==> config.mk <==
export PLATFORM = asap7
export DESIGN_NAME = fp_add_align_flat
export DESIGN_NICKNAME = d
export VERILOG_FILES = /design/src/rtl/fp_add_align_pkg.sv /design/src/rtl/fp_add_align_if.sv /design/src/rtl/fp_sticky_shifter.sv /design/src/rtl/fp_add_align.sv /design/src/flat_wrapper.sv
export SDC_FILE = /design/constraint.sdc
export NUM_CORES = 1
export LEC_CHECK = 0
export ABC_AREA = 1
export BUFFER_PORTS_ARGS = -buffer_cell BUFx3_ASAP7_75t_R
export CAP_MARGIN = 20
export CORE_ASPECT_RATIO = 2
export CORE_UTILIZATION = 35
export CORNER = BC
export CTS_CLUSTER_DIAMETER = 8
export DETAILED_ROUTE_END_ITERATION = 12
export SYNTH_ARGS = -nofsm -noshare
export SYNTH_HDL_FRONTEND = slang
export SYNTH_SLANG_ARGS = --single-unit
==> constraint.sdc <==
# times in ps, capacitances in fF
create_clock -name clk -period 323 [get_ports clk]
set_input_delay 64.6 -clock clk [delete_from_list [all_inputs] [get_ports clk]]
set_output_delay 64.6 -clock clk [all_outputs]
set_load 2 [all_outputs]
==> src/rtl/fp_add_align_pkg.sv <==
// Shared constants and type codes for the single-precision adder alignment stage.
package fp_add_align_pkg;

    localparam int FP_EXP_W  = 8;
    localparam int FP_MANT_W = 26;

    typedef enum logic [2:0] {
        TYPE_ZERO   = 3'd0,
        TYPE_DENORM = 3'd1,
        TYPE_NORMAL = 3'd2,
        TYPE_INF    = 3'd3,
        TYPE_NAN    = 3'd4
    } fp_type_e;

    localparam logic [31:0] QNAN = 32'h7FC00000;

    function automatic logic [31:0] inf_word(input logic sign);
        return {sign, 8'hFF, 23'h0};
    endfunction

endpackage

==> src/rtl/fp_add_align_if.sv <==
// Operand-pair input and aligned-result output channels of the alignment stage.
interface fp_add_align_if
    import fp_add_align_pkg::*;
#(
    parameter int EXP_W  = FP_EXP_W,
    parameter int MANT_W = FP_MANT_W
);
    logic              in_valid;
    logic              in_ready;
    logic              op_sub;
    logic              a_sign;
    logic              b_sign;
    logic [EXP_W-1:0]  a_exp;
    logic [EXP_W-1:0]  b_exp;
    logic [MANT_W-1:0] a_mant;
    logic [MANT_W-1:0] b_mant;
    logic [2:0]        a_type;
    logic [2:0]        b_type;

    logic              out_valid;
    logic              out_ready;
    logic              res_sign;
    logic [EXP_W-1:0]  res_exp;
    logic              eff_sub;
    logic [MANT_W:0]   big_mant;
    logic [MANT_W:0]   small_mant;
    logic              special;
    logic [31:0]       special_word;

    modport master (
        output in_valid, op_sub, a_sign, b_sign, a_exp, b_exp, a_mant, b_mant, a_type, b_type,
        output out_ready,
        input  in_ready,
        input  out_valid, res_sign, res_exp, eff_sub, big_mant, small_mant, special, special_word
    );

    modport slave (
        input  in_valid, op_sub, a_sign, b_sign, a_exp, b_exp, a_mant, b_mant, a_type, b_type,
        input  out_ready,
        output in_ready,
        output out_valid, res_sign, res_exp, eff_sub, big_mant, small_mant, special, special_word
    );

endinterface

==> src/rtl/fp_sticky_shifter.sv <==
// Combinational right shift of {mant, 1'b0} by diff; bits shifted out are ORed into bit 0.
module fp_sticky_shifter #(
    parameter int MANT_W = 26,
    parameter int EXP_W  = 8
) (
    input  logic [MANT_W-1:0] mant_i,
    input  logic [EXP_W-1:0]  diff_i,
    output logic [MANT_W:0]   mant_o
);
    localparam int W = MANT_W + 1;

    logic [W-1:0] ext;
    logic [W-1:0] shifted;
    logic [W-1:0] lost_mask;
    logic [31:0]  diff32;
    logic         sticky;

    always_comb begin
        ext     = {mant_i, 1'b0};
        diff32  = 32'(diff_i);
        shifted = ext >> diff_i;
        for (int unsigned i = 0; i < W; i++) begin
            lost_mask[i] = (i < diff32);
        end
        sticky = |(ext & lost_mask);
        if (diff32 >= W) begin
            mant_o = {{MANT_W{1'b0}}, |mant_i};
        end else begin
            mant_o = {shifted[W-1:1], shifted[0] | sticky};
        end
    end

endmodule

==> src/rtl/fp_add_align.sv <==
// Adder alignment stage: S1 compares/swaps and resolves specials, S2 shifts the small
// mantissa with sticky. Two-deep valid/ready pipeline with bubble collapsing.
module fp_add_align
    import fp_add_align_pkg::*;
#(
    parameter int EXP_W  = FP_EXP_W,
    parameter int MANT_W = FP_MANT_W
) (
    input logic           clk,
    input logic           reset,
    fp_add_align_if.slave bus
);
    logic [EXP_W-1:0] a_eexp, b_eexp;
    logic             a_big, b_eff_sign, eff_sub_c;
    logic             a_nan, b_nan, a_inf, b_inf, a_zero, b_zero;
    logic             s1_special_d;
    logic [31:0]      s1_word_d;
    logic             s1_adv, s2_adv;
    logic [MANT_W:0]  shifted;

    logic              s1_valid_q, s1_sign_q, s1_eff_sub_q, s1_special_q;
    logic [EXP_W-1:0]  s1_exp_q, s1_diff_q;
    logic [MANT_W-1:0] s1_big_q, s1_small_q;
    logic [31:0]       s1_word_q;

    logic              out_valid_q, res_sign_q, eff_sub_q, special_q;
    logic [EXP_W-1:0]  res_exp_q;
    logic [MANT_W:0]   big_mant_q, small_mant_q;
    logic [31:0]       word_q;

    assign a_eexp     = (bus.a_type == TYPE_DENORM) ? EXP_W'(1) : bus.a_exp;
    assign b_eexp     = (bus.b_type == TYPE_DENORM) ? EXP_W'(1) : bus.b_exp;
    assign a_big      = {a_eexp, bus.a_mant} >= {b_eexp, bus.b_mant};
    assign b_eff_sign = bus.b_sign ^ bus.op_sub;
    assign eff_sub_c  = bus.a_sign ^ b_eff_sign;

    assign a_nan  = (bus.a_type == TYPE_NAN);
    assign b_nan  = (bus.b_type == TYPE_NAN);
    assign a_inf  = (bus.a_type == TYPE_INF);
    assign b_inf  = (bus.b_type == TYPE_INF);
    assign a_zero = (bus.a_type == TYPE_ZERO);
    assign b_zero = (bus.b_type == TYPE_ZERO);

    // Special-case priority: NaN, Inf-Inf, single Inf, signed zero.
    always_comb begin
        s1_special_d = 1'b1;
        s1_word_d    = QNAN;
        if (a_nan || b_nan) begin
            s1_word_d = QNAN;
        end else if (a_inf && b_inf && eff_sub_c) begin
            s1_word_d = QNAN;
        end else if (a_inf) begin
            s1_word_d = inf_word(bus.a_sign);
        end else if (b_inf) begin
            s1_word_d = inf_word(b_eff_sign);
        end else if (a_zero && b_zero) begin
            s1_word_d = {bus.a_sign & b_eff_sign, 31'h0};
        end else begin
            s1_special_d = 1'b0;
            s1_word_d    = '0;
        end
    end

    assign s2_adv = ~out_valid_q | bus.out_ready;
    assign s1_adv = ~s1_valid_q | s2_adv;

    always_ff @(posedge clk) begin
        if (reset) begin
            s1_valid_q   <= 1'b0;
            s1_sign_q    <= 1'b0;
            s1_eff_sub_q <= 1'b0;
            s1_special_q <= 1'b0;
            s1_exp_q     <= '0;
            s1_diff_q    <= '0;
            s1_big_q     <= '0;
            s1_small_q   <= '0;
            s1_word_q    <= '0;
        end else if (s1_adv) begin
            s1_valid_q <= bus.in_valid;
            if (bus.in_valid) begin
                s1_sign_q    <= a_big ? bus.a_sign : b_eff_sign;
                s1_exp_q     <= a_big ? a_eexp : b_eexp;
                s1_diff_q    <= a_big ? (a_eexp - b_eexp) : (b_eexp - a_eexp);
                s1_big_q     <= a_big ? bus.a_mant : bus.b_mant;
                s1_small_q   <= a_big ? bus.b_mant : bus.a_mant;
                s1_eff_sub_q <= eff_sub_c;
                s1_special_q <= s1_special_d;
                s1_word_q    <= s1_word_d;
            end
        end
    end

    fp_sticky_shifter #(
        .MANT_W(MANT_W),
        .EXP_W (EXP_W)
    ) u_shift (
        .mant_i(s1_small_q),
        .diff_i(s1_diff_q),
        .mant_o(shifted)
    );

    always_ff @(posedge clk) begin
        if (reset) begin
            out_valid_q  <= 1'b0;
            res_sign_q   <= 1'b0;
            eff_sub_q    <= 1'b0;
            special_q    <= 1'b0;
            res_exp_q    <= '0;
            big_mant_q   <= '0;
            small_mant_q <= '0;
            word_q       <= '0;
        end else if (s2_adv) begin
            out_valid_q <= s1_valid_q;
            if (s1_valid_q) begin
                res_sign_q   <= s1_sign_q;
                res_exp_q    <= s1_exp_q;
                eff_sub_q    <= s1_eff_sub_q;
                big_mant_q   <= {s1_big_q, 1'b0};
                small_mant_q <= shifted;
                special_q    <= s1_special_q;
                word_q       <= s1_word_q;
            end
        end
    end

    assign bus.in_ready     = s1_adv;
    assign bus.out_valid    = out_valid_q;
    assign bus.res_sign     = res_sign_q;
    assign bus.res_exp      = res_exp_q;
    assign bus.eff_sub      = eff_sub_q;
    assign bus.big_mant     = big_mant_q;
    assign bus.small_mant   = small_mant_q;
    assign bus.special      = special_q;
    assign bus.special_word = word_q;

endmodule

==> src/flat_wrapper.sv <==
// flat-port wrapper written by rule: the top's interface ports become plain ports
module fp_add_align_flat import fp_add_align_pkg::*;
#(
    parameter int EXP_W  = FP_EXP_W,
    parameter int MANT_W = FP_MANT_W
)
  (clk, reset, bus_in_valid, bus_op_sub, bus_a_sign, bus_b_sign, bus_a_exp, bus_b_exp, bus_a_mant, bus_b_mant, bus_a_type, bus_b_type, bus_out_ready, bus_in_ready, bus_out_valid, bus_res_sign, bus_res_exp, bus_eff_sub, bus_big_mant, bus_small_mant, bus_special, bus_special_word);
  fp_add_align_if #(.EXP_W(EXP_W), .MANT_W(MANT_W)) bus_i ();
  input logic clk;
  input logic reset;
  input wire logic [$bits(bus_i.in_valid)-1:0] bus_in_valid;
  input wire logic [$bits(bus_i.op_sub)-1:0] bus_op_sub;
  input wire logic [$bits(bus_i.a_sign)-1:0] bus_a_sign;
  input wire logic [$bits(bus_i.b_sign)-1:0] bus_b_sign;
  input wire logic [$bits(bus_i.a_exp)-1:0] bus_a_exp;
  input wire logic [$bits(bus_i.b_exp)-1:0] bus_b_exp;
  input wire logic [$bits(bus_i.a_mant)-1:0] bus_a_mant;
  input wire logic [$bits(bus_i.b_mant)-1:0] bus_b_mant;
  input wire logic [$bits(bus_i.a_type)-1:0] bus_a_type;
  input wire logic [$bits(bus_i.b_type)-1:0] bus_b_type;
  input wire logic [$bits(bus_i.out_ready)-1:0] bus_out_ready;
  output wire logic [$bits(bus_i.in_ready)-1:0] bus_in_ready;
  output wire logic [$bits(bus_i.out_valid)-1:0] bus_out_valid;
  output wire logic [$bits(bus_i.res_sign)-1:0] bus_res_sign;
  output wire logic [$bits(bus_i.res_exp)-1:0] bus_res_exp;
  output wire logic [$bits(bus_i.eff_sub)-1:0] bus_eff_sub;
  output wire logic [$bits(bus_i.big_mant)-1:0] bus_big_mant;
  output wire logic [$bits(bus_i.small_mant)-1:0] bus_small_mant;
  output wire logic [$bits(bus_i.special)-1:0] bus_special;
  output wire logic [$bits(bus_i.special_word)-1:0] bus_special_word;
  assign bus_i.in_valid = bus_in_valid;
  assign bus_i.op_sub = bus_op_sub;
  assign bus_i.a_sign = bus_a_sign;
  assign bus_i.b_sign = bus_b_sign;
  assign bus_i.a_exp = bus_a_exp;
  assign bus_i.b_exp = bus_b_exp;
  assign bus_i.a_mant = bus_a_mant;
  assign bus_i.b_mant = bus_b_mant;
  assign bus_i.a_type = bus_a_type;
  assign bus_i.b_type = bus_b_type;
  assign bus_i.out_ready = bus_out_ready;
  assign bus_in_ready = bus_i.in_ready;
  assign bus_out_valid = bus_i.out_valid;
  assign bus_res_sign = bus_i.res_sign;
  assign bus_res_exp = bus_i.res_exp;
  assign bus_eff_sub = bus_i.eff_sub;
  assign bus_big_mant = bus_i.big_mant;
  assign bus_small_mant = bus_i.small_mant;
  assign bus_special = bus_i.special;
  assign bus_special_word = bus_i.special_word;
  fp_add_align #(.EXP_W(EXP_W), .MANT_W(MANT_W)) u_core (.clk(clk), .reset(reset), .bus(bus_i));
endmodule
* Word level (Yosys, flattened, before mapping)
Cells that the tools add are included.
Widths: inputs -> output; s select.
** Word-level totals
- Register bits after elaboration :: 201
- Bits of input ports :: 81
- Output and inout bits :: 99
- Word-level logic and storage cells :: 92
** Operators by class
- $add $sub $neg :: 2
- Order comparisons :: 29
- Equality and inequality tests :: 6
- Shift-type cells :: 1
- Multiplexer cells :: 18
- Bitwise gates (word level) :: 9
- Reduce and logical (&&, ||, !) cells :: 10
** Operators by type and width (count)
- $mux 32 :: 5
- $lt 5x8->1 const A :: 11
- $lt 4x8->1 const A :: 8
- $mux 26 :: 2
- $ge 34x34->1 :: 1
- $lt 3x8->1 const A :: 4
- $mux 8 :: 4
- $and 27x27->27 :: 1
- $mux 27 :: 1
- $reduce_or 27->1 :: 1
- $shr 27x8->27 :: 1
- $reduce_or 26->1 :: 1
- $lt 1x8->1 const A :: 2
- $lt 2x8->1 const A :: 2
- $sub 8x8->8 :: 2
- $ge 8x5->1 const B :: 1
- $eq 3x1->1 const B :: 2
- $eq 3x2->1 const B :: 2
- $eq 3x3->1 const B :: 2
- $logic_not 3->1 :: 2
- $mux 1 :: 6
- $reduce_and 2->1 :: 2
- $logic_and 1x1->1 :: 3
- $or 1x1->1 :: 3
- 4 further kinds :: 6

* Logic depth before layout (Yosys ltp)
Gate-level depths: netlist of run 1.
- Depth after elaboration :: 7
- Mapped depth :: 16
- Mapped depth without buffers :: 14

* By module
Synthesis of run 1 repeated with hierarchy kept, for this count alone.
** Unflattened totals
- Cell total of the unflattened synthesis :: 1558
- Area, all modules :: 173.415 um^2
** By module, submodules not included
- fp_add_align :: instances 1, cells an instance 1172, area each 134.661 um^2, seq. area each 41.699 um^2
- fp_sticky_shifter :: instances 1, cells an instance 386, area each 38.754 um^2, seq. area each 0.000 um^2

* Worst setup path after synthesis of run 1
OpenSTA, ideal clock, no wires.
- Path type :: input to register
- Start :: in bus_a_type[1]
- End :: reg u_core.s1_small_q[10]
- Library setup time :: 11.6 ps
- Arrival time :: 298.0 ps
- Data required time :: 311.4 ps
- Path slack :: 13.4 ps
- Cell stages on the path :: 15
- Path through :: BUFx4f -> INVx5 -> AOI21x1 -> NOR2x2 -> INVx2 -> NAND2x1 -> NOR2x1 -> NAND2x1 -> NOR3x1 -> NAND2x2 -> BUFx4f -> BUFx2 -> AOI21x1 -> OAI21x1 -> AOI21x1
** Between the ends
- Cells in the longest elaborated chain, start to end :: 4
** RTL lines
- start, declared :: line flat_wrapper.sv:19 : input wire logic [$bits(bus_i.a_type)-1:0] bus_a_type;
- $eq 3x1->1 :: line fp_add_align.sv:31 : assign a_eexp = (bus.a_type == TYPE_DENORM) ? EXP_W'(1) : bus.a_exp;
- $mux 8 :: line fp_add_align.sv:31
- $ge 34x34->1 :: line fp_add_align.sv:33 : assign a_big = {a_eexp, bus.a_mant} >= {b_eexp, bus.b_mant};
- $mux 26 :: line fp_add_align.sv:85 : s1_small_q <= a_big ? bus.b_mant : bus.a_mant;
- end signal, assigned :: line fp_add_align.sv:85
- end, declared :: line fp_add_align.sv:23 : logic [MANT_W-1:0] s1_big_q, s1_small_q;
Every way passes these cells.
A chain may end at the register's enable or synchronous reset.

* Worst setup path after layout of run 1
- Start :: in bus_a_type[2]
- End :: reg u_core.s1_big_q[23]
** Between the ends
- Cells in the longest elaborated chain, start to end :: 4
** RTL lines
- $eq 3x1->1 :: line fp_add_align.sv:31
- $mux 8 :: line fp_add_align.sv:31
- $ge 34x34->1 :: line fp_add_align.sv:33
- $mux 26 :: line fp_add_align.sv:84 : s1_big_q <= a_big ? bus.a_mant : bus.b_mant;
- end signal, assigned :: line fp_add_align.sv:84
- end, declared :: line fp_add_align.sv:23
Every way passes these cells.

==> results of run 1 <==
synthesized netlist by cell type:
cell,n
AND2x2_ASAP7_75t_R,35
AND3x1_ASAP7_75t_R,17
AND4x1_ASAP7_75t_R,1
AO21x1_ASAP7_75t_R,102
AO221x1_ASAP7_75t_R,2
AO22x1_ASAP7_75t_R,3
AO32x1_ASAP7_75t_R,6
AOI211x1_ASAP7_75t_R,2
AOI21x1_ASAP7_75t_R,204
AOI221x1_ASAP7_75t_R,1
AOI22x1_ASAP7_75t_R,12
BUFx2_ASAP7_75t_R,100
BUFx3_ASAP7_75t_R,11
BUFx4f_ASAP7_75t_R,3
BUFx6f_ASAP7_75t_R,5
DFFHQNx1_ASAP7_75t_R,143
FAx1_ASAP7_75t_R,2
INVx1_ASAP7_75t_R,238
INVx2_ASAP7_75t_R,3
INVx5_ASAP7_75t_R,1
MAJx2_ASAP7_75t_R,2
NAND2x1_ASAP7_75t_R,172
NAND2x2_ASAP7_75t_R,4
NAND3x1_ASAP7_75t_R,8
NOR2x1_ASAP7_75t_R,144
NOR2x2_ASAP7_75t_R,3
NOR3x1_ASAP7_75t_R,5
OA211x2_ASAP7_75t_R,3
OA21x2_ASAP7_75t_R,112
OAI21x1_ASAP7_75t_R,122
OR2x2_ASAP7_75t_R,1
OR3x1_ASAP7_75t_R,1
OR4x1_ASAP7_75t_R,2
TIELOx1_ASAP7_75t_R,1
XNOR2x2_ASAP7_75t_R,7
XOR2x1_ASAP7_75t_R,1
XOR2x2_ASAP7_75t_R,30
sequential cells by signal, summed over array words and instances (netlist names), 3 cells and up:
register                 count
u_core.s1_diff_q             8
u_core.s1_exp_q              8
u_core.s1_small_q           26
u_core.bus.res_exp           8
u_core.s1_big_q             26
u_core.bus.special_word      3
u_core.bus.big_mant         26
u_core.bus.small_mant       27
u_core.s1_word_q             3
metrics by stage:
step	util	hold slack (ps)	total power [mW]
final	0.409	27.4	2.69
after global placement	0.393	36.0	1.75
after floorplan	-	35.1	1.58
after global routing	0.409	26.7	2.78
after detailed placement	0.393	36.2	1.75
after CTS	0.409	24.3	2.71
per-layer routing:
| metal | global-route usage | share of wire | wire length (um) |
|---|---|---|---|
| M7 | 0 | 0 | 0 |
| M6 | 0 | 0 | 0 |
| M5 | 0.0146 | 0.015 | 56 |
| M4 | 0.0220 | 0.073 | 280 |
| M3 | 0.159 | 0.48 | 1820 |
| M2 | 0.201 | 0.44 | 1670 |
placed cells by master (no fill, tap or decap), types with 3 or more instances in the layout:
cell,instances
AND2x2_ASAP7_75t_R,35
AND3x1_ASAP7_75t_R,17
AO21x1_ASAP7_75t_R,102
AO22x1_ASAP7_75t_R,3
AO32x1_ASAP7_75t_R,6
AOI21x1_ASAP7_75t_R,204
AOI22x1_ASAP7_75t_R,12
BUFx16f_ASAP7_75t_R,16
BUFx24_ASAP7_75t_R,3
BUFx3_ASAP7_75t_R,200
BUFx6f_ASAP7_75t_R,21
DFFHQNx1_ASAP7_75t_R,143
INVx1_ASAP7_75t_R,236
INVx2_ASAP7_75t_R,5
INVx3_ASAP7_75t_R,3
INVx5_ASAP7_75t_R,4
NAND2x1_ASAP7_75t_R,172
NAND2x2_ASAP7_75t_R,4
NAND3x1_ASAP7_75t_R,8
NOR2x1_ASAP7_75t_R,143
NOR2x2_ASAP7_75t_R,4
NOR3x1_ASAP7_75t_R,5
OA211x2_ASAP7_75t_R,3
OA21x2_ASAP7_75t_R,112
OAI21x1_ASAP7_75t_R,122
TIELOx1_ASAP7_75t_R,23
XNOR2x2_ASAP7_75t_R,7
XOR2x2_ASAP7_75t_R,30
critical path, cell delays in order:
cell and delay, ps:
BUFx3_ASAP7_75t_R 13, INVx1_ASAP7_75t_R 10, NAND2x1_ASAP7_75t_R 27, OAI21x1_ASAP7_75t_R 14, XOR2x2_ASAP7_75t_R 28, NOR2x1_ASAP7_75t_R 13
NAND2x1_ASAP7_75t_R 22, NOR3x1_ASAP7_75t_R 18, NAND2x2_ASAP7_75t_R 17, NAND2x2_ASAP7_75t_R 16, BUFx6f_ASAP7_75t_R 24, NOR2x1_ASAP7_75t_R 13
OAI21x1_ASAP7_75t_R 9, AOI21x1_ASAP7_75t_R 11
worst min-delay path by stage:
stage / from / endpoint / slack [ps] / cells after the start
4_1_cts: reset / u_core.s1_exp_q[5]$_SDFFE_PP0P_ / 24 / 2
5_1_grt: bus_out_ready / u_core.bus.out_valid$_SDFFE_PP0P_ / 27 / 3
2_1_floorplan: u_core.bus.eff_sub$_SDFFE_PP0P_ / u_core.bus.eff_sub$_SDFFE_PP0P_ / 35 / 1
3_3_place_gp: u_core.bus.special$_SDFFE_PP0P_ / u_core.bus.special$_SDFFE_PP0P_ / 36 / 1
3_5_place_dp: u_core.bus.special$_SDFFE_PP0P_ / u_core.bus.special$_SDFFE_PP0P_ / 36 / 1
6_report: reset / u_core.s1_big_q[24]$_SDFFE_PP0P_ / 27 / 2
power groups by stage:
stage	Combinational (mW)	Sequential (mW)	Clock, mW
2_1_floorplan	0.800	0.784	0
3_3_place_gp	0.959	0.791	0
6_report	0.959	0.772	0.964
5_1_grt	1.00	0.774	0.996
4_1_cts	0.962	0.773	0.975
3_5_place_dp	0.959	0.791	0
layout make-up:
type / instances / area, um^2
tie: 23 / 1.01
clock inverter: 8 / 0.962
timing repair buffer: 222 / 21.0
inverter: 242 / 10.7
sequential: 143 / 41.7
clock buffer: 24 / 6.91
fill: 2490 / 280
tap: 228 / 6.65
multi-input combinational: 1004 / 105
kinds of logic (layout without fill, tap and decap cells):
group	Yosys count	after routing	share of synthesized area
compound gates	569	569	0.374
simple gates	393	393	0.215
buf+inv	361	496	0.120
flops	143	143	0.250
xor+xnor	38	38	0.0366
fa+ha+maj	4	4	0.00402
other cells	1	23	0.000262
==> reports/qor.txt, run 1 <==
RUN STATUS
--------------------------------------------------------------------------------------------------------
Run status                                                                                  finished clean

STA
--------------------------------------------------------------------------------------------------------
Unrepaired setup endpoints after global routing                                                    false
Final WS setup                                                                                   53.4 ps
Final worst path period share                                                                      0.835
Number of setup violations in the final report                                                         0
Max-slew violations                                                                                    0
Setup Total Neg Slack                                                                               0 ps
Rel. slew slack                                                                                    0.600
Fmax achieved                                                                                   3710 MHz
Worst-margin pin slew                                                                             128 ps
Final hold viol count                                                                                  0
Final critical-path required period                                                               270 ps
Largest clock skew in the final design                                                           4.99 ps

CLOCK NETWORK
--------------------------------------------------------------------------------------------------------
Clock insertion delay at the later pin of the skew report                                          61 ps
Clock tree from TritonCTS                                                                          built
PostCTS Resize Cnt                                                                                     0
Total number of H-tree levels                                                                          4
Maximum number of buffers from clock root to sink                                                      2
CTS buffer count                                                                                      17
Post-CTS clock slew at the launch and capture registers of the worst setup and hold paths          10 ps
Post-CTS setup-driven buffer insertion count                                                           0
Hold bufs inserted after CTS                                                                           0
Number of sinks driven by the clock tree                                                             143
Root cell of the clock tree                                                                 BUFx8_ASAP7_75t_R

PLACE
--------------------------------------------------------------------------------------------------------
Cells after DPL                                                                                     1862
Placed Area                                                                                     186 um^2
Dpl ws                                                                                           3.62 ps
Sum of net half-perimeters after detailed placement                                              3030 um
Final RePlAce weighted congestion                                                                  0.574
Quantity of I/O buffers inserted on ports                                                            156

ROUTING
--------------------------------------------------------------------------------------------------------
Residual DRC count                                                                                     0
Post-DRT Antenna Nets                                                                                  0
Iteration-0 DRC count of the detailed router                                                         222
Post-Route WL                                                                                    3830 um
Vias post-DR                                                                                       12290
Vias per std cell                                                                                   6.49
1st-pass router iterations                                                                             4
Detail-routed net length per standard cell                                                       2.02 um

SYNTH
--------------------------------------------------------------------------------------------------------
Sequential element share of the synthesized area                                                   0.250
Main area contributors after synthesis                                                      DFFHQNx1_ASAP7_75t_R 25%, AOI21x1_ASAP7_75t_R 14%, NAND2x1_ASAP7_75t_R 9.0%, OAI21x1_ASAP7_75t_R 8.5%, NOR2x1_ASAP7_75t_R 7.6%
Synthesized instance count                                                                          1509
Number of synthesized register bits                                                                  143
Cell taking the most area after synthesis                                                   DFFHQNx1_ASAP7_75t_R
Post-synth cell types                                                                                 37
Post-Syn Area per Cell                                                                        0.110 um^2
Ys Warns                                                                                               1
Cell area after synthesis                                                                       167 um^2
Fraction of post-synthesis cell area in the top cell type by area                                  0.250

POWER
--------------------------------------------------------------------------------------------------------
Relative contribution of combinational cells to total power                                        0.356
Sw frac                                                                                            0.344
Portion of total power attributed to sequential cells                                              0.287
Clock share of power                                                                               0.358
Maximum VDD drop                                                                                 5.13 mV
Leakage power of the design                                                                       121 nW
PwrDens                                                                                     13900 mW/mm^2
NetSw                                                                                           0.928 mW
Int Power                                                                                        1.77 mW

GLOBAL ROUTE
--------------------------------------------------------------------------------------------------------
Total overflow reported by the global router                                                           0
Vias in the first global route                                                                     11267
Overall fraction of global-route tracks in use                                                    0.0816
Largest net degree at the start of global routing                                                     75
Wire length of the first global-routing pass                                                     6000 um

FINAL LAYOUT
--------------------------------------------------------------------------------------------------------
Nets                                                                                                1736
Area of all placed cells without fillers                                                        194 um^2
Final std cells w/o fill                                                                            1894
Number of antenna diodes                                                                               0
Fraction of layout instances using a drive strength above 1                                        0.275
Signed area change from the synthesized netlist to the final layout                                16.3%

FLOORPLAN
--------------------------------------------------------------------------------------------------------
# rows                                                                                               114
Area of the core                                                                                474 um^2
Die Area                                                                                        573 um^2
Initial Utilization                                                                                0.352
Number of ports placed on the die boundary                                                           180
Vertical extent of the die                                                                       32.9 um
Die extent in x                                                                                  17.4 um

MIN PATH
--------------------------------------------------------------------------------------------------------
Path class of the lowest-slack min-delay path                                               primary input to flop

WORST SETUP PATH
--------------------------------------------------------------------------------------------------------
Source of the critical timing path                                                          bus_a_type[2]
Nature of the critical path endpoint                                                                flop
Data required, critical path                                                                      366 ps
Peak fanout along the critical path                                                                   20
Register-to-register path setup slack                                                              74 ps
Startpoint kind of the worst setup timing path                                              primary input
Kind of critical path                                                                       primary input to flop
Cell depth of the worst flop-to-flop path                                                             11
Endpoint of the worst-slack reg-to-reg timing path                                          u_core.bus.small_mant[1]$_SDFFE_PP0P_
Capture point of the worst path                                                             u_core.s1_big_q[23]$_SDFFE_PP0P_
Data arrival time of the critical path                                                            312 ps
R2R Path Start                                                                              u_core.s1_diff_q[7]$_SDFFE_PP0P_

FLOW RUN
--------------------------------------------------------------------------------------------------------
Max-capacitance violation count                                                                        0

No activity file was read; power rests on OpenSTA's default activity.
==> inputs of run 2 (changes only) <==
--- a/config.mk
+++ b/config.mk
@@ -5,7 +5,7 @@
 export SDC_FILE = /design/constraint.sdc
 export NUM_CORES = 1
 export LEC_CHECK = 0
-export ABC_AREA = 1
+export ABC_AREA = 0
 export BUFFER_PORTS_ARGS = -buffer_cell BUFx3_ASAP7_75t_R
 export CAP_MARGIN = 20
 export CORE_ASPECT_RATIO = 2
==> constraint.sdc (replaced) <==
# times in ps, capacitances in fF
create_clock -name clk -period 270 [get_ports clk]
set_input_delay 54 -clock clk [delete_from_list [all_inputs] [get_ports clk]]
set_output_delay 54 -clock clk [all_outputs]
set_load 2 [all_outputs]
==> run 2 against run 1 <==
Effect of this change: die area down 10%; cell area down 5.1%; worst setup slack worse by 50 ps; first-iteration DRC count up 54%; largest cell class unchanged; largest power group unchanged.
==> reports/qor.txt, run 2 <==
SYNTH
--------------------------------------------------------------------------------------------------------
Top flip-flop cell by instance count after synthesis                                        DFFHQNx1_ASAP7_75t_R   unchanged
Cell area after synthesis                                                                       149 um^2   was 167 um^2
Number of synthesized register bits                                                                  143   unchanged
Most frequent cells after synthesis                                                         157 x AO21x1_ASAP7_75t_R, 157 x INVx1_ASAP7_75t_R, 154 x OA211x2_ASAP7_75t_R   was 238 x INVx1_ASAP7_75t_R, 204 x AOI21x1_ASAP7_75t_R, 172 x NAND2x1_ASAP7_75t_R
Dominant combinational cell family by area after synthesis                                  compound AO/OA/AOI/OAI gates   unchanged
Compound-cell area share of the yosys netlist                                                      0.373   was 0.374
Cell taking the most area after synthesis                                                   DFFHQNx1_ASAP7_75t_R   unchanged
Synthesized instance count                                                                          1286   was 1509
Share of flip-flops with an asynchronous set or reset after synthesis                                  0   unchanged
Main area contributors after synthesis                                                      DFFHQNx1_ASAP7_75t_R 28%, OA211x2_ASAP7_75t_R 12%, AO21x1_ASAP7_75t_R 9.2%, NAND2x1_ASAP7_75t_R 6.8%, BUFx2_ASAP7_75t_R 5.8%   was DFFHQNx1_ASAP7_75t_R 25%, AOI21x1_ASAP7_75t_R 14%, NAND2x1_ASAP7_75t_R 9.0%, OAI21x1_ASAP7_75t_R 8.5%, NOR2x1_ASAP7_75t_R 7.6%
Synthesized-area fraction occupied by xor and xnor cells                                          0.0270   was 0.0366
Fraction of post-synthesis cell area in the top cell type by area                                  0.281   was 0.250
Post-synth cell types                                                                                 47   was 37
Simple-gate share of the synthesized area                                                          0.192   was 0.215
Post-Syn Area per Cell                                                                        0.115 um^2   was 0.110 um^2
Ys Warns                                                                                               1   unchanged
Sequential element share of the synthesized area                                                   0.281   was 0.250
Adder-cell share of the synthesized area                                                          0.0125   was 0.00402

GLOBAL ROUTE
--------------------------------------------------------------------------------------------------------
M2 demand-to-capacity share in global routing                                                      0.175   was 0.201
Wire length of the first global-routing pass                                                     5930 um   was 6000 um
Global Route M3 Usage                                                                              0.203   was 0.159
Vias in the first global route                                                                     11385   was 11267
GRT M4 Usage                                                                                      0.0273   was 0.0220
Overall fraction of global-route tracks in use                                                    0.0900   was 0.0816
Busiest metal layer after global routing                                                              M3   was M2
Largest net degree at the start of global routing                                                     63   was 75
Total overflow reported by the global router                                                           0   unchanged

ROUTING
--------------------------------------------------------------------------------------------------------
Vias post-DR                                                                                       12159   was 12290
Iteration-0 DRC count of the detailed router                                                         341   was 222
Vias per std cell                                                                                   6.98   was 6.49
Post-Route WL                                                                                    3870 um   was 3830 um
Residual DRC count                                                                                     0   unchanged
Post-DRT Antenna Nets                                                                                  0   unchanged
1st-pass router iterations                                                                             4   unchanged
Detail-routed net length per standard cell                                                       2.22 um   was 2.02 um

CLOCK NETWORK
--------------------------------------------------------------------------------------------------------
Number of sinks driven by the clock tree                                                             143   unchanged
Hold bufs inserted after CTS                                                                           0   unchanged
CTS buffer count                                                                                      17   unchanged
Total number of H-tree levels                                                                          4   unchanged
Maximum number of buffers from clock root to sink                                                      2   unchanged
Clock insertion delay at the later pin of the skew report                                          61 ps   about the same
Post-CTS clock slew at the launch and capture registers of the worst setup and hold paths          11 ps   was 10 ps
Clock tree from TritonCTS                                                                          built   unchanged
Post-CTS setup-driven buffer insertion count                                                           0   unchanged
Root cell of the clock tree                                                                 BUFx8_ASAP7_75t_R   unchanged
PostCTS Resize Cnt                                                                                     0   unchanged

MIN PATH
--------------------------------------------------------------------------------------------------------
Path class of the lowest-slack min-delay path                                               primary input to flop   unchanged
Startpoint of the most critical hold path                                                          reset   unchanged

WORST SETUP PATH
--------------------------------------------------------------------------------------------------------
Source of the critical timing path                                                          u_core.s1_diff_q[0]$_SDFFE_PP0P_   was bus_a_type[2]
Kind of critical path                                                                       flop to flop   was primary input to flop
Critical path cell sequence                                                                 BUFx6f -> BUFx3 -> NAND2x1 -> OA211x2 -> AND2x2 -> AOI21x1 -> NAND2x1 -> OA211x2 -> AO21x1 -> AO222x2 -> AND2x2   was BUFx3 -> INVx1 -> NAND2x1 -> OAI21x1 -> XOR2x2 -> NOR2x1 -> NAND2x1 -> NOR3x1 -> NAND2x2 -> NAND2x2 -> BUFx6f -> NOR2x1 -> OAI21x1 -> AOI21x1
Cell type of the slowest stage on the worst timing path                                     DFFHQNx1_ASAP7_75t_R   was XOR2x2_ASAP7_75t_R
Peak fanout along the critical path                                                                   32   was 20
Data arrival time of the critical path                                                            320 ps   was 312 ps
Capture point of the worst path                                                             u_core.bus.small_mant[4]$_SDFFE_PP0P_   was u_core.s1_big_q[23]$_SDFFE_PP0P_
Register-to-register path setup slack                                                               3 ps   was 74 ps
Family with the most delay on the worst path                                                compound AO/OA/AOI/OAI gates   was simple AND/OR/NAND/NOR gates
Buf+Inv Stages, Crit Path                                                                              2   was 3
R2R Path Start                                                                              u_core.s1_diff_q[0]$_SDFFE_PP0P_   was u_core.s1_diff_q[7]$_SDFFE_PP0P_
Number of gates on the worst path with buffers counted                                                11   was 14
Data required, critical path                                                                      323 ps   was 366 ps
Cell depth of the worst flop-to-flop path                                                             11   unchanged
Nature of the critical path endpoint                                                                flop   unchanged
Startpoint kind of the worst setup timing path                                                      flop   was primary input
Largest stage delay on the critical path                                                           41 ps   was 28 ps
Endpoint of the worst-slack reg-to-reg timing path                                          u_core.bus.small_mant[4]$_SDFFE_PP0P_   was u_core.bus.small_mant[1]$_SDFFE_PP0P_

FINAL LAYOUT
--------------------------------------------------------------------------------------------------------
Area of all placed cells without fillers                                                        184 um^2   was 194 um^2
Most common library cell in the layout ignoring fill and taps                               BUFx3_ASAP7_75t_R   was INVx1_ASAP7_75t_R
Leading cell types in the layout, fill and taps excluded                                    301 x BUFx3_ASAP7_75t_R, 157 x AO21x1_ASAP7_75t_R, 156 x INVx1_ASAP7_75t_R   was 236 x INVx1_ASAP7_75t_R, 204 x AOI21x1_ASAP7_75t_R, 200 x BUFx3_ASAP7_75t_R
Final std cells w/o fill                                                                            1743   was 1894
Fraction of layout instances using a drive strength above 1                                        0.489   was 0.275
Area taken by flip-flops and latches                                                           41.7 um^2   about the same
Number of antenna diodes                                                                               0   unchanged
Signed area change from the synthesized netlist to the final layout                                23.9%   was 16.3%
Max FFs per register                                                                                  27   unchanged
Area of combinational cells with multiple inputs                                               89.9 um^2   was 105 um^2
Count of filler cells inserted in the layout                                                        2191   was 2490
Nets                                                                                                1599   was 1736
Fraction of the core area covered by cells at the end of the flow                                  0.438   was 0.409

POWER
--------------------------------------------------------------------------------------------------------
Int Power                                                                                        2.31 mW   was 1.77 mW
Leakage power of the design                                                                       123 nW   was 121 nW
Sw frac                                                                                            0.285   was 0.344
Relative contribution of combinational cells to total power                                        0.312   was 0.356
Clock share of power                                                                               0.398   was 0.358
Portion of total power attributed to sequential cells                                              0.289   was 0.287
Maximum VDD drop                                                                                 7.00 mV   was 5.13 mV
PwrDens                                                                                     17600 mW/mm^2   was 13900 mW/mm^2
NetSw                                                                                           0.920 mW   was 0.928 mW
Final Total Pwr                                                                                  3.23 mW   was 2.69 mW

STA
--------------------------------------------------------------------------------------------------------
Tightest hold margin                                                                             19.1 ps   was 27.4 ps
Setup Total Neg Slack                                                                               0 ps   unchanged
Unrepaired setup endpoints after global routing                                                    false   unchanged
Fmax achieved                                                                                   3750 MHz
Worst-margin pin slew                                                                             108 ps   was 128 ps
Final WS setup                                                                                   3.40 ps   was 53.4 ps
Max-slew violations                                                                                    0   unchanged
Final critical-path required period                                                               267 ps
Final worst path period share                                                                      0.987
Final hold viol count                                                                                  0   unchanged
Rel. slew slack                                                                                    0.664   was 0.600
Number of setup violations in the final report                                                         0   unchanged
Largest clock skew in the final design                                                           5.31 ps   was 4.99 ps

FLOORPLAN
--------------------------------------------------------------------------------------------------------
# rows                                                                                               107   was 114
Number of ports placed on the die boundary                                                           180   unchanged
Initial Utilization                                                                                0.354   was 0.352
Vertical extent of the die                                                                       31.1 um   was 32.9 um
Area of the core                                                                                420 um^2   was 474 um^2
Die extent in x                                                                                  16.6 um   was 17.4 um
Die Area                                                                                        516 um^2   was 573 um^2

PLACE
--------------------------------------------------------------------------------------------------------
Placed Area                                                                                     175 um^2   was 186 um^2
Quantity of I/O buffers inserted on ports                                                            156   unchanged
Final RePlAce weighted congestion                                                                  0.582   was 0.574
Cells after DPL                                                                                     1711   was 1862
Dpl ws                                                                                          -55.0 ps   was 3.62 ps
Sum of net half-perimeters after detailed placement                                              3150 um   was 3030 um

RUN STATUS
--------------------------------------------------------------------------------------------------------
Run status                                                                                  finished clean   unchanged

FLOW RUN
--------------------------------------------------------------------------------------------------------
Max-capacitance violation count                                                                        0   unchanged

[run 2: changes by cell type after synthesis, moves of 18 or more]
cell,before,now
AND2x2_ASAP7_75t_R,35,70
AND3x1_ASAP7_75t_R,17,36
AO21x1_ASAP7_75t_R,102,157
AOI21x1_ASAP7_75t_R,204,8
BUFx2_ASAP7_75t_R,100,118
INVx1_ASAP7_75t_R,238,157
NAND2x1_ASAP7_75t_R,172,115
NOR2x1_ASAP7_75t_R,144,20
OA211x2_ASAP7_75t_R,3,154
OA21x2_ASAP7_75t_R,112,84
OAI21x1_ASAP7_75t_R,122,5
OR2x2_ASAP7_75t_R,1,20
OR3x1_ASAP7_75t_R,1,31
XOR2x2_ASAP7_75t_R,30,4
[run 2: how the worst min path moves through the flow]
stage | to | slack, ps | depth (start not counted)
floorplan | u_core.s1_exp_q[0]$_SDFFE_PP0P_ | 41 | 1
global placement | u_core.s1_exp_q[5]$_SDFFE_PP0P_ | 42 | 1
detailed placement | u_core.s1_exp_q[4]$_SDFFE_PP0P_ | 42 | 1
CTS | u_core.s1_valid_q$_SDFFE_PP0P_ | 14 | 2
global route | u_core.s1_exp_q[4]$_SDFFE_PP0P_ | 16 | 2
finish | u_core.s1_exp_q[4]$_SDFFE_PP0P_ | 19 | 2
[run 2: per-layer routing]
metal | up-vias | wire (um)
M4 | 88 | 298
M6 | 0 | 0
M3 | 579 | 2090
M5 | 0 | 116
M7 | - | 0
M2 | 6578 | 1370
M1 | 4914 | -
[run 2: cell families (layout without fill, tap and decap cells)]
| logic type | after synthesis | count (layout) |
|---|---|---|
| AND/OR/NAND/NOR | 319 | 319 |
| adder cells (fa/ha/maj) | 13 | 13 |
| buffers and inverters | 291 | 512 |
| other | 1 | 23 |
| AO/OA/AOI/OAI | 494 | 494 |
| XOR/XNOR | 25 | 25 |
| flip-flops | 143 | 143 |
[run 2: power groups by stage]
stage | sequential [mW] | combinational (mW) | clock [mW]
floorplan | 0.946 | 0.778 | 0
global placement | 0.958 | 1.00 | 0
detailed placement | 0.957 | 1.01 | 0
CTS | 0.936 | 1.01 | 1.30
global route | 0.938 | 1.05 | 1.32
finish | 0.936 | 1.01 | 1.29
[run 2: area by class of cell]
type / count / area share
timing repair buffer: 320 / 0.158
tie: 23 / 0.00547
inverter: 160 / 0.0388
multi-input combinational: 851 / 0.489
tap: 214 / 0.0339
sequential: 143 / 0.227
clock inverter: 5 / 0.00388
clock buffer: 27 / 0.0444
[run 2: worst register-to-register path: stages (launching register included)]
cell and delay [ps]:
DFFHQNx1_ASAP7_75t_R 41, BUFx6f_ASAP7_75t_R 22, BUFx3_ASAP7_75t_R 39, NAND2x1_ASAP7_75t_R 7, OA211x2_ASAP7_75t_R 30, AND2x2_ASAP7_75t_R 16, AOI21x1_ASAP7_75t_R 12, NAND2x1_ASAP7_75t_R 7
OA211x2_ASAP7_75t_R 27, AO21x1_ASAP7_75t_R 17, AO222x2_ASAP7_75t_R 27, AND2x2_ASAP7_75t_R 14
==> inputs of run 3 (changes only) <==
==> constraint.sdc (replaced) <==
# times in ps, capacitances in fF
create_clock -name clk -period 270 [get_ports clk]
set_input_delay 27 -clock clk [delete_from_list [all_inputs] [get_ports clk]]
set_output_delay 27 -clock clk [all_outputs]
set_load 2 [all_outputs]
==> run 3 against run 2 <==
Effect of this change: global-route usage about the same; via count decreased by 1.1%; worst hold slack lost 16 ps; highest routed layer unchanged.
==> reports/qor.txt, run 3 (synthesis results as in run 2) <==
RUN STATUS
--------------------------------------------------------------------------------------------------------
Run status                                                                                  finished clean   unchanged

CLOCK NETWORK
--------------------------------------------------------------------------------------------------------
Root cell of the clock tree                                                                 BUFx8_ASAP7_75t_R   unchanged
Post-CTS clock slew at the launch and capture registers of the worst setup and hold paths          10 ps   was 11 ps
Maximum number of buffers from clock root to sink                                                      2   unchanged
Clock tree from TritonCTS                                                                          built   unchanged
Number of sinks driven by the clock tree                                                             143   unchanged
Post-CTS setup-driven buffer insertion count                                                           0   unchanged
CTS buffer count                                                                                      17   unchanged
Clock insertion delay at the later pin of the skew report                                          61 ps   about the same
Total number of H-tree levels                                                                          4   unchanged

ROUTING
--------------------------------------------------------------------------------------------------------
Post-Route WL                                                                                    3870 um   about the same
Residual DRC count                                                                                     0   unchanged
Detail-routed net length per standard cell                                                       2.28 um   was 2.22 um
Vias per std cell                                                                                   7.08   was 6.98
Post-DRT Antenna Nets                                                                                  0   unchanged
Vias post-DR                                                                                       12025   was 12159
Iteration-0 DRC count of the detailed router                                                         329   was 341
1st-pass router iterations                                                                             4   unchanged

STA
--------------------------------------------------------------------------------------------------------
Final critical-path required period                                                               269 ps   was 267 ps
Unrepaired setup endpoints after global routing                                                    false   unchanged
Largest clock skew in the final design                                                           7.35 ps   was 5.31 ps
Max-slew violations                                                                                    0   unchanged
Final hold viol count                                                                                  0   unchanged
Rel. slew slack                                                                                    0.567   was 0.664
Number of setup violations in the final report                                                         0   unchanged
Fmax achieved                                                                                   3720 MHz   was 3750 MHz
Final worst path period share                                                                      0.996   was 0.987
Worst-margin pin slew                                                                             139 ps   was 108 ps

WORST SETUP PATH
--------------------------------------------------------------------------------------------------------
Family with the most delay on the worst path                                                compound AO/OA/AOI/OAI gates   unchanged
Kind of critical path                                                                       flop to flop   unchanged
Critical path cell sequence                                                                 BUFx6f -> BUFx4f -> NAND2x1 -> OA211x2 -> AND2x2 -> AOI21x1 -> NAND2x1 -> OA211x2 -> AO21x1 -> AO222x2 -> AND2x2   was BUFx6f -> BUFx3 -> NAND2x1 -> OA211x2 -> AND2x2 -> AOI21x1 -> NAND2x1 -> OA211x2 -> AO21x1 -> AO222x2 -> AND2x2
Data required, critical path                                                                      326 ps   was 323 ps
Cell type of the slowest stage on the worst timing path                                     DFFHQNx1_ASAP7_75t_R   unchanged
Data arrival time of the critical path                                                            325 ps   was 320 ps
Largest stage delay on the critical path                                                           41 ps   about the same
Startpoint kind of the worst setup timing path                                                      flop   unchanged
Nature of the critical path endpoint                                                                flop   unchanged
Buf+Inv Stages, Crit Path                                                                              2   unchanged
Peak fanout along the critical path                                                                   37   was 32

PLACE
--------------------------------------------------------------------------------------------------------
Placed Area                                                                                     170 um^2   was 175 um^2
Final RePlAce weighted congestion                                                                  0.589   was 0.582
Sum of net half-perimeters after detailed placement                                              3140 um   was 3150 um
Quantity of I/O buffers inserted on ports                                                            156   unchanged

FINAL LAYOUT
--------------------------------------------------------------------------------------------------------
Nets                                                                                                1554   was 1599
Area of all placed cells without fillers                                                        179 um^2   was 184 um^2
Fraction of layout instances using a drive strength above 1                                        0.472   was 0.489
Count of filler cells inserted in the layout                                                        2139   was 2191
Leading cell types in the layout, fill and taps excluded                                    245 x BUFx3_ASAP7_75t_R, 157 x AO21x1_ASAP7_75t_R, 156 x INVx1_ASAP7_75t_R   was 301 x BUFx3_ASAP7_75t_R, 157 x AO21x1_ASAP7_75t_R, 156 x INVx1_ASAP7_75t_R
Signed area change from the synthesized netlist to the final layout                                20.8%   was 23.9%
Max FFs per register                                                                                  27   unchanged
Most common library cell in the layout ignoring fill and taps                               BUFx3_ASAP7_75t_R   unchanged
Number of antenna diodes                                                                               0   unchanged
Area of combinational cells with multiple inputs                                               89.9 um^2   about the same
Area taken by flip-flops and latches                                                           41.7 um^2   about the same

GLOBAL ROUTE
--------------------------------------------------------------------------------------------------------
Overall fraction of global-route tracks in use                                                    0.0897   was 0.0900
Vias in the first global route                                                                     11048   was 11385
Largest net degree at the start of global routing                                                     55   was 63
Total overflow reported by the global router                                                           0   unchanged
Wire length of the first global-routing pass                                                     5920 um   was 5930 um

FLOORPLAN
--------------------------------------------------------------------------------------------------------
Vertical extent of the die                                                                       31.1 um   unchanged
Initial Utilization                                                                                0.354   unchanged
Die extent in x                                                                                  16.6 um   unchanged
Area of the core                                                                                420 um^2   unchanged
Number of ports placed on the die boundary                                                           180   unchanged
# rows                                                                                               107   unchanged
Die Area                                                                                        516 um^2   unchanged

POWER
--------------------------------------------------------------------------------------------------------
PwrDens                                                                                     17400 mW/mm^2   was 17600 mW/mm^2
Final Total Pwr                                                                                  3.13 mW   was 3.23 mW
Leakage power of the design                                                                       119 nW   was 123 nW
Maximum VDD drop                                                                                 6.37 mV   was 7.00 mV

FLOW RUN
--------------------------------------------------------------------------------------------------------
Max-capacitance violation count                                                                        0   unchanged

MIN PATH
--------------------------------------------------------------------------------------------------------
Path class of the lowest-slack min-delay path                                               primary input to flop   unchanged

[run 3: cell count changes in the layout (fill, tap and decap cells not counted), sizes merged]
cell	before	now
INV	164	167
BUF	347	298
CKINVDC	1	2
[run 3: cell type report]
class / instances / area share
multi-input combinational: 851 / 0.501
sequential: 143 / 0.232
timing repair buffer: 275 / 0.139
clock buffer: 23 / 0.0399
inverter: 160 / 0.0396
tap: 214 / 0.0348
clock inverter: 9 / 0.00772
tie: 23 / 0.00561
[run 3: worst register-to-register path: cells and delay by family (launching register included)]
kind                   cells  stage delay [ps]
AO/OA/AOI/OAI              5              112
buffers and inverters      2               67
flip-flops                 1               41
AND/OR/NAND/NOR            4               46
[run 3: path summary, 6_finish.rpt]
check                                    from                               endpoint  slack (ps)  cells after the start
max          u_core.s1_diff_q[0]$_SDFFE_PP0P_  u_core.bus.small_mant[4]$_SDFFE_PP0P_           1                     11
min                                bus_a_sign          u_core.s1_sign_q$_SDFFE_PP0P_           3                      3
min reg2reg   u_core.s1_exp_q[5]$_SDFFE_PP0P_        u_core.s1_exp_q[5]$_SDFFE_PP0P_          42                      1
max reg2reg  u_core.s1_diff_q[0]$_SDFFE_PP0P_  u_core.bus.small_mant[4]$_SDFFE_PP0P_           1                     11
[run 3: power breakdown]
| group | switching (mW) | leakage [nW] | internal, mW |
|---|---|---|---|
| Combinational | 0.470 | 87.4 | 0.517 |
| Clock | 0.411 | 8.02 | 0.795 |
| Sequential | 0.0475 | 23.1 | 0.886 |
[run 3: per-stage QoR]
stage / hold WS [ps] / util / cells / setup WS, ps / setup TNS [ps]
final: 3.36 / 0.427 / 1698 / 1.16 / 0
after global routing: 1.18 / 0.427 / 1698 / 0.352 / 0
after CTS: 0.0705 / 0.427 / 1698 / 3.50 / 0
after detailed placement: 41.8 / 0.405 / 1654 / -20.7 / -909
after global placement: 41.8 / 0.405 / 1654 / -18.3 / -815
after floorplan: 40.5 / - / 1308 / -1.48 / -39.3
[run 3: timing repair]
action | 4_1_cts | 5_1_grt
hold buffers | 12 | 0
endpoints found under the hold margin | 21 | 0
setup endpoints to repair | 0 | 1
gates resized for setup | 0 | 1
[run 3: metal layers]
metal | vias to the layer above | GRT usage | routed length (um)
M1 | 4824 | - | -
M2 | 6534 | 0.177 | 1370
M3 | 591 | 0.208 | 2140
M4 | 76 | 0.0220 | 263
M5 | 0 | 0.0235 | 97
M6 | 0 | 0 | 0
M7 | - | 0 | 0
